## src/rtl/write_buffer_pool.sv

```systemverilog
// Pooled write buffer: free-id allocator, byte-enable merge, 1-cycle read, release, error pulse.
// Optional MPC_WBUF_BYPASS_EN: a read colliding with a same-cycle write returns the merged data.
module write_buffer_pool #(
  parameter int DATA_W = 128,
  parameter int DEPTH  = 8,
  parameter int ID_W   = $clog2(DEPTH),
  parameter int BE_W   = DATA_W / 8
) (
  input  logic              clk,
  input  logic              rst_n,
  input  logic              alloc_valid_i,
  output logic              alloc_ready_o,
  output logic [ID_W-1:0]   alloc_id_o,
  input  logic              wr_valid_i,
  input  logic [ID_W-1:0]   wr_id_i,
  input  logic [DATA_W-1:0] wr_data_i,
  input  logic [BE_W-1:0]   wr_be_i,
  input  logic              rd_valid_i,
  input  logic [ID_W-1:0]   rd_id_i,
  input  logic              rd_release_i,
  output logic              rd_rsp_valid_o,
  output logic [ID_W-1:0]   rd_rsp_id_o,
  output logic [DATA_W-1:0] rd_rsp_data_o,
  output logic              free_valid_o,
  output logic [ID_W-1:0]   free_id_o,
  output logic [ID_W:0]     occupancy_o,
  output logic              err_o
);

  logic [DEPTH-1:0]  used_q, used_d;
  logic [DATA_W-1:0] data_q [DEPTH];
  logic [ID_W:0]     occ_q, occ_d;
  logic              rsp_valid_q;
  logic [ID_W-1:0]   rsp_id_q;
  logic [DATA_W-1:0] rsp_data_q, rsp_data_d;
  logic              free_valid_q;
  logic [ID_W-1:0]   free_id_q;
  logic              err_q, err_d;

  logic              alloc_fire, wr_ok, rd_hit, rel_fire;
  logic [DATA_W-1:0] merged;

  // Lowest-index free entry; a same-cycle release is still marked used here.
  always_comb begin
    alloc_ready_o = ~&used_q;
    alloc_id_o    = '0;
    for (int i = DEPTH - 1; i >= 0; i--) begin
      if (!used_q[i]) alloc_id_o = ID_W'(i);
    end
  end

  assign alloc_fire = alloc_valid_i && alloc_ready_o;
  assign wr_ok      = wr_valid_i && used_q[wr_id_i];
  assign rd_hit     = used_q[rd_id_i];
  assign rel_fire   = rd_valid_i && rd_release_i && rd_hit;

  always_comb begin
    merged = data_q[wr_id_i];
    for (int b = 0; b < BE_W; b++) begin
      if (wr_be_i[b]) merged[b*8 +: 8] = wr_data_i[b*8 +: 8];
    end
  end

  always_comb begin
    rsp_data_d = '0;
    if (rd_hit) begin
`ifdef MPC_WBUF_BYPASS_EN
      rsp_data_d = (wr_ok && (wr_id_i == rd_id_i)) ? merged : data_q[rd_id_i];
`else
      rsp_data_d = data_q[rd_id_i];
`endif
    end
  end

  always_comb begin
    used_d = used_q;
    if (rel_fire)   used_d[rd_id_i]    = 1'b0;
    if (alloc_fire) used_d[alloc_id_o] = 1'b1;
    occ_d = occ_q + (ID_W+1)'(alloc_fire) - (ID_W+1)'(rel_fire);
    err_d = (wr_valid_i && !used_q[wr_id_i]) ||
            (rd_valid_i && !rd_hit) ||
            (alloc_valid_i && !alloc_ready_o);
  end

  always_ff @(posedge clk or negedge rst_n) begin
    if (!rst_n) begin
      used_q       <= '0;
      occ_q        <= '0;
      rsp_valid_q  <= 1'b0;
      rsp_id_q     <= '0;
      rsp_data_q   <= '0;
      free_valid_q <= 1'b0;
      free_id_q    <= '0;
      err_q        <= 1'b0;
    end else begin
      used_q       <= used_d;
      occ_q        <= occ_d;
      rsp_valid_q  <= rd_valid_i;
      rsp_id_q     <= rd_valid_i ? rd_id_i : '0;
      rsp_data_q   <= rd_valid_i ? rsp_data_d : '0;
      free_valid_q <= rel_fire;
      free_id_q    <= rel_fire ? rd_id_i : '0;
      err_q        <= err_d;
    end
  end

  always_ff @(posedge clk or negedge rst_n) begin
    if (!rst_n) begin
      for (int i = 0; i < DEPTH; i++) data_q[i] <= '0;
    end else if (wr_ok) begin
      data_q[wr_id_i] <= merged;
    end
  end

  assign rd_rsp_valid_o = rsp_valid_q;
  assign rd_rsp_id_o    = rsp_id_q;
  assign rd_rsp_data_o  = rsp_data_q;
  assign free_valid_o   = free_valid_q;
  assign free_id_o      = free_id_q;
  assign occupancy_o    = occ_q;
  assign err_o          = err_q;

endmodule

```

## config.mk

```make
export PLATFORM = ihp-sg13g2
export DESIGN_NAME = write_buffer_pool
export DESIGN_NICKNAME = d
export VERILOG_FILES = /design/src/rtl/write_buffer_pool.sv
export SDC_FILE = /design/constraint.sdc
export NUM_CORES = 2
export LEC_CHECK = 0
export ABC_AREA = 1
export BUFFER_PORTS_ARGS = -buffer_cell sg13g2_buf_2
export CORE_MARGIN = 20
export CORE_UTILIZATION = 55
export DETAILED_ROUTE_END_ITERATION = 10
export PLACE_DENSITY = 0.84
export SLEW_MARGIN = 20
export SYNTH_ARGS = -nofsm -noshare
export SYNTH_HDL_FRONTEND = slang
export SYNTH_SLANG_ARGS = --single-unit
```

## constraint.sdc

```tcl
create_clock -name clk -period 2.75 [get_ports clk]
set_input_delay 0.1375 -clock clk [delete_from_list [all_inputs] [get_ports clk]]
set_output_delay 0.1375 -clock clk [all_outputs]
set_load 0.05 [all_outputs]
```

== Yosys cells after proc, flatten, opt, wreduce, memory -nomap -nowiden ==
Cells that the tools add are included.

* Bits in registers: 1,173
* Input bits: 156
* Output and inout port bits: 145
* Logic and storage cells: 94

* Add/sub/neg operators: 2
* $lt $le $gt $ge: 8
* Muxes and demuxes: 47
* Bitwise operators: 5
* Reduce and logical (&&, ||, !) cells: 16

{| class="wikitable"
|+ Operator list
! cell !! number
|-
| bitwise mux 1024 bit || 1
|-
| 2-to-1 mux 128 bit || 7
|-
| binary-select mux 128 bit (select 3 bit) || 2
|-
| demux 128 bit (select 3 bit) || 1
|-
| 2-to-1 mux 8 bit || 18
|-
| 2-to-1 mux 3 bit || 10
|-
| < comparator 3 x 4 -> 1 bit (second input constant) || 3
|-
| logical AND 1 bit || 10
|-
| AND 8 bit || 1
|-
| >= comparator 4 bit (second input constant) || 2
|-
| inverter 3 -> 4 bit || 2
|-
| inverter 8 bit || 1
|-
| bitwise OR 8 bit || 1
|-
| AND reduction 8 bit || 1
|-
| binary-select mux 1 bit (select 3 bit) || 2
|-
| demux 1 bit (select 3 bit) || 2
|-
| >= comparator 3 x 1 -> 1 bit (second input constant) || 2
|-
| adder 4 x 1 -> 4 bit || 1
|-
| < comparator 4 x 1 -> 1 bit (second input constant) || 1
|-
| 2-to-1 mux 1 bit || 4
|-
| subtractor 4 x 1 -> 4 bit || 1
|-
| zero test 1 bit || 3
|-
| logical OR 1 bit || 2
|}

== Longest topological paths before layout ==
* Word-level depth: 14
* Gate-level depth with buffers: 15
* Gate-level depth less buffers: 13

== Worst setup path before layout ==
No wires, ideal clock.

* Path type: register -> register
* Start point: register used_q[6]
* End point: register occ_q[3] (netlist: occupancy_o[3])
* Setup time: 0.118 ns
* Data arrival time: 1.261 ns
* Required time: 2.632 ns
* Path slack: 1.371 ns
* Stages on the path, launching flop included: 13
* Buffers on the path: 2
* Period minus slack after synthesis: 1.379 ns
* Cell sequence: dfrbpq_1 > buf_16 > nand2_2 > nor3_2 > nand2_2 > nand2_2 > nand4_1 > buf_4 > a21oi_2 > nand3_1 > nand2_2 > nand2_2 > nand2_2

* Cells in the longest elaborated chain, start to end: 5
* Elaborated cells between the ends (all ways): 8
* Those cells by class: add/sub (2); mux (2); reduce/logical (4)

{| class="wikitable"
|+ Ends and longest elaborated chain
! item !! RTL line !! RTL
|-
| start: declaration || 30 || <nowiki>logic [DEPTH-1:0] used_q, used_d;</nowiki>
|-
| start signal: assignment || 96 || <nowiki>used_q <= used_d;</nowiki>
|-
| AND reduction 8 bit || 45 || <nowiki>alloc_ready_o = ~&used_q;</nowiki>
|-
| zero test 1 bit || 45 ||
|-
| via alloc_ready_o || 12 || <nowiki>output logic alloc_ready_o,</nowiki>
|-
| logical AND 1 bit || 52 || <nowiki>assign alloc_fire = alloc_valid_i && alloc_ready_o;</nowiki>
|-
| adder 4 x 1 -> 4 bit || 79 || <nowiki>occ_d = occ_q + (ID_W+1)'(alloc_fire) - (ID_W+1)'(rel_fire);</nowiki>
|-
| subtractor 4 x 1 -> 4 bit || 79 ||
|-
| via occ_d[3] || 32 || <nowiki>logic [ID_W:0] occ_q, occ_d;</nowiki>
|-
| end signal: assignment || 88 || <nowiki>occ_q <= '0;</nowiki>
|-
| end signal: assignment || 97 || <nowiki>occ_q <= occ_d;</nowiki>
|-
| end: declaration || 32 ||
|}

The timed path passes the listed nets, and every way through them passes these cells. The select of a mux whose other input is x is not followed.
A chain may end at the register's enable or synchronous reset.

== Final worst setup path ==
* Start point: input rd_id_i[1]
* End point: register rsp_data_q[19] (netlist: rd_rsp_data_o[19])

* Cells in the longest elaborated chain, start to end: 6
* Elaborated cells between the ends (all ways): 8
* Those cells by class: mux (7); bitwise (1)

{| class="wikitable"
|+ Ends and longest elaborated chain
! item !! RTL line !! RTL
|-
| start: declaration || 19 || <nowiki>input logic [ID_W-1:0] rd_id_i,</nowiki>
|-
| inverter 3 -> 4 bit (implied by the code) || 70 || <nowiki>rsp_data_d = data_q[rd_id_i];</nowiki>
|-
| binary-select mux 128 bit (select 3 bit) || 70 ||
|-
| 2-to-1 mux 128 bit (implied by the code) (2 in series) || 70 ||
|-
| 2-to-1 mux 128 bit * || 66 || <nowiki>if (rd_hit) begin</nowiki>
|-
| 2-to-1 mux 128 bit * || 100 || <nowiki>rsp_data_q <= rd_valid_i ? rsp_data_d : '0;</nowiki>
|-
| end signal: assignment || 100 ||
|-
| end: declaration || 35 || <nowiki>logic [DATA_W-1:0] rsp_data_q, rsp_data_d;</nowiki>
|}

Mark *: on every way between the ends. The rest lies on a longest branch, timed or not. The select of a mux whose other input is x is not followed.

==> results.py <==
metrics = {
    "sta": {
        "slew_headroom_pct": 77.38,
        "fmax_mhz": 404.0,
        "worst_pin_slew_ns": 0.5673,
        "final_max_slew_viol_count": 0,
        "finalClockSkew_ns": 0.03537,
        "min_period_ns": 2.475,
        "fin_setup_tns_ns": 0,
        "drv_fanout": 1,
        "setup_ws_ns": 0.2749,
        "hold_viol": 0,
        "rsz0062_at_grt": "false",
        "setup_viol": 0,
        "fin_crit_sh_pct": 90.01,
    },
    "floorplan": {
        "core_um2": 190300,
        "tap_cells": 0,
        "io_pins": 301,
        "chipWidth_um": 478.2,
        "num_rows": 115,
        "fp.dieArea_um2": 228700,
        "start_util_pct": 55.50,
        "die_h_um": 478.2,
    },
    "job": {
        "drv_cap": 0,
    },
    "critical_path": {
        "cpLargestDelayFamily": "buffers and inverters",
        "crit_path_max_fanout": 8,
        "critPathBufInv": 7,
        "path_cells": "dlygate4sd3_1 -> buf_2 -> inv_2 -> nor2_2 -> inv_4 -> a21oi_1 -> nor2_1 -> nand2_2 -> nand2_1 -> inv_1 -> buf_4 -> buf_2 -> nand2_1 -> a21oi_1",
        "slowest_delay_ns": 0.44,
        "cpMaxStageDelayCell": "inv_1",
        "cp.arrival_ns": 2.74,
        "path_class": "primary input to flip-flop",
        "worstPathRequired_ns": 3.02,
        "startpoint_type": "primary input",
        "cp-end-kind": "flip-flop",
        "rrSetupSlack_ns": 0.52,
    },
    "clocking": {
        "clock_latency_ns": 0.44,
        "cts-root-buf": "buf_16",
        "htree_levels": 5,
        "holdBufCountCts": 11,
        "clkTransAtPathRegs_ns": 0.02,
        "cts_tree": "done",
        "cts_setup_buffers": 0,
        "numCtsBuffers": 196,
        "clock_sinks": 1173,
        "cts_buffer_depth": 4,
        "ctsResizeCount": 0,
    },
    "drt": {
        "avgRoutedWirePerCell_um": 41.65,
        "metal2Wirelength_um": 121800,
        "wl_metal4_um": 33010,
        "viasPerCell": 8.011,
        "drt_iter0_markers": 5345,
        "final_antenna_net_count": 0,
        "wl_metal3_um": 120000,
        "firstDrtPassIters": 7,
        "totalWireLength_um": 276500,
        "drc": 0,
        "via_count": 53200,
    },
    "grt": {
        "antenna_found_initial": 2,
        "grt_usage_pct": 15.04,
        "grt_pass1_wl_um": 404800,
        "grt_pass1_vias": 50380,
        "grt_max_degree": 17,
        "grt_overflow": 0,
    },
    "logic_synthesis": {
        "synthesis.nets": 5950,
        "synth_area_leader_cell": "dfrbpq_1",
        "synth_seq_cells": 1173,
        "ys_types": 32,
        "synth.top_cells.by_area": "dfrbpq_1 (54%), a21oi_1 (8.6%), a22oi_1 (6.4%)",
        "synth_area_um2": 105600,
        "avgSynthCellArea_um2": 18.23,
        "yosysSeqAreaShare_pct": 54.42,
        "netlist.area_leader.share_pct": 54.42,
        "ys_warn_count": 1,
        "netlist_instances": 5794,
    },
    "final_layout": {
        "layout-drive-gt1-share_pct": 10.15,
        "final_nets": 6782,
        "areaGrowthSynthToFinish_pct": 9.891,
        "fillCellCount": 8925,
    },
    "min_path": {
        "hp-class": "primary input to flip-flop",
    },
    "placed_design": {
        "io_buffers": 300,
        "gp_congestion": 0.5272,
        "dp_hpwl_um": 203000,
        "place_ws_ns": 0.1850,
    },
    "power": {
        "vdd_ir_drop_max_v": 0.01129,
        "p_per_area_nw_per_um2": 528.3,
        "total_power_w": 0.06132,
        "leakage_nw": 5554,
    },
    "outcome": {
        "outcome": "finished with violations",
        "failed_checks": "max-fanout violations",
    },
}
where the power goes:
group / internal (W) / switching, W
Combinational: 0.00371 / 0.00509
Clock: 0.0111 / 0.00543
Sequential: 0.0322 / 0.00383
Total: 0.0470 / 0.0144
sequential cells by signal (all words and copies together) (netlist names):
register	cells
rd_rsp_id_o	3
rd_rsp_valid_o	1
used_q	8
data_q	1024
free_id_o	3
rd_rsp_data_o	128
occupancy_o	4
err_o	1
free_valid_o	1
synthesized netlist by cell type:
library cell,number
a21oi_1,1001
nand3_1,61
inv_4,10
dfrbpq_1,1173
nor3_2,3
xor2_1,2
nand2b_2,1
nor3_1,3
and3_1,13
buf_2,197
a221oi_1,301
nand2_1,399
buf_1,136
a21oi_2,1
buf_4,130
nand2_2,15
nor4_1,15
nor2_2,19
nor2b_1,93
inv_1,92
o21ai_1,64
nand2b_1,2
a22oi_1,621
buf_16,24
buf_8,160
nand4_1,125
and2_1,100
a21o_1,36
nor2_1,789
inv_2,12
xnor2_1,2
mux2_1,194
worst register-to-register path: stages, from the launching register on:
cell	delay, ns
dfrbpq_1	0.23
inv_1	0.08
nand2_1	0.06
nand2_1	0.06
nor2b_1	0.09
nor2_2	0.06
nand2_2	0.06
nand2_1	0.28
inv_1	0.45
buf_4	0.28
buf_2	0.22
nand2_1	0.10
a21oi_1	0.11
cell type report:
class | count | area [µm²] | area share (%)
repair buffers | 1281 | 10460 | 9.009
clock buffers | 210 | 9504 | 8.188
diodes | 2 | 10.89 | 0.009379
multi-input cells | 3860 | 37940 | 32.68
inverters | 114 | 696.7 | 0.6003
flip-flops and latches | 1173 | 57460 | 49.51
metal layers:
metal   vias up  GRT usage, %  part of all wire, %
Metal1    23550             -                    -
Metal2    25260         35.61                   44
Metal3     4176         23.43                   43
Metal4      209         2.361                   12
Metal5        -        0.1179                 0.61
stage by stage:
step | utilization (%) | hold slack, ns | area (µm²) | std cells
global placement | 55.83 | 0.2926 | 106200 | 6409
finish | 60.99 | 0.1213 | 116100 | 6640
floorplan | - | 0.1697 | 105600 | 5794
CTS | 60.92 | 0.01263 | 115900 | 6630
detailed placement | 55.83 | 0.2957 | 106200 | 6409
global route | 60.99 | 0.005967 | 116100 | 6638
cell families (layout without fill, tap and decap cells):
logic type	count (synthesis)	count (layout)	synth area share, %
xor+xnor	4	4	0.05498
buf+inv	761	1605	9.679
simple gates	1638	1638	12.40
other cells	0	2	0
flops	1173	1173	54.42
mux	194	194	3.333
compound gates	2024	2024	20.11
worst paths after layout:
check | cells after the start | end | start
hold / removal | 3 | data_q[477] | wr_data_i[93]
max in group asynchronous | 5 | data_q[43] | rst_n
hold reg to reg | 2 | data_q[295] | data_q[295]
setup reg to reg | 12 | rd_rsp_data_o[19] | used_q[1]
min in group asynchronous | 3 | data_q[751] | rst_n
setup / recovery | 14 | rd_rsp_data_o[19] | rd_id_i[1]
placed cells by master (no fill, tap or decap):
cell / instances
nand3_1: 61
buf_1: 859
inv_2: 12
nand2b_2: 1
and3_1: 13
nand4_1: 125
dfrbpq_1: 1173
a21oi_1: 1001
nand2b_1: 2
and2_1: 100
antennanp: 2
buf_8: 12
buf_2: 380
a221oi_1: 301
xnor2_1: 2
nor3_2: 3
dlygate4sd3_1: 19
nor4_1: 15
xor2_1: 2
mux2_1: 194
nand2_2: 15
nor2b_1: 93
o21ai_1: 64
inv_1: 92
nand2_1: 399
buf_4: 11
a22oi_1: 621
nor2_1: 789
a21o_1: 36
nor3_1: 3
inv_4: 10
nor2_2: 19
a21oi_2: 1
buf_16: 210
(Power assumes the default switching activity.)
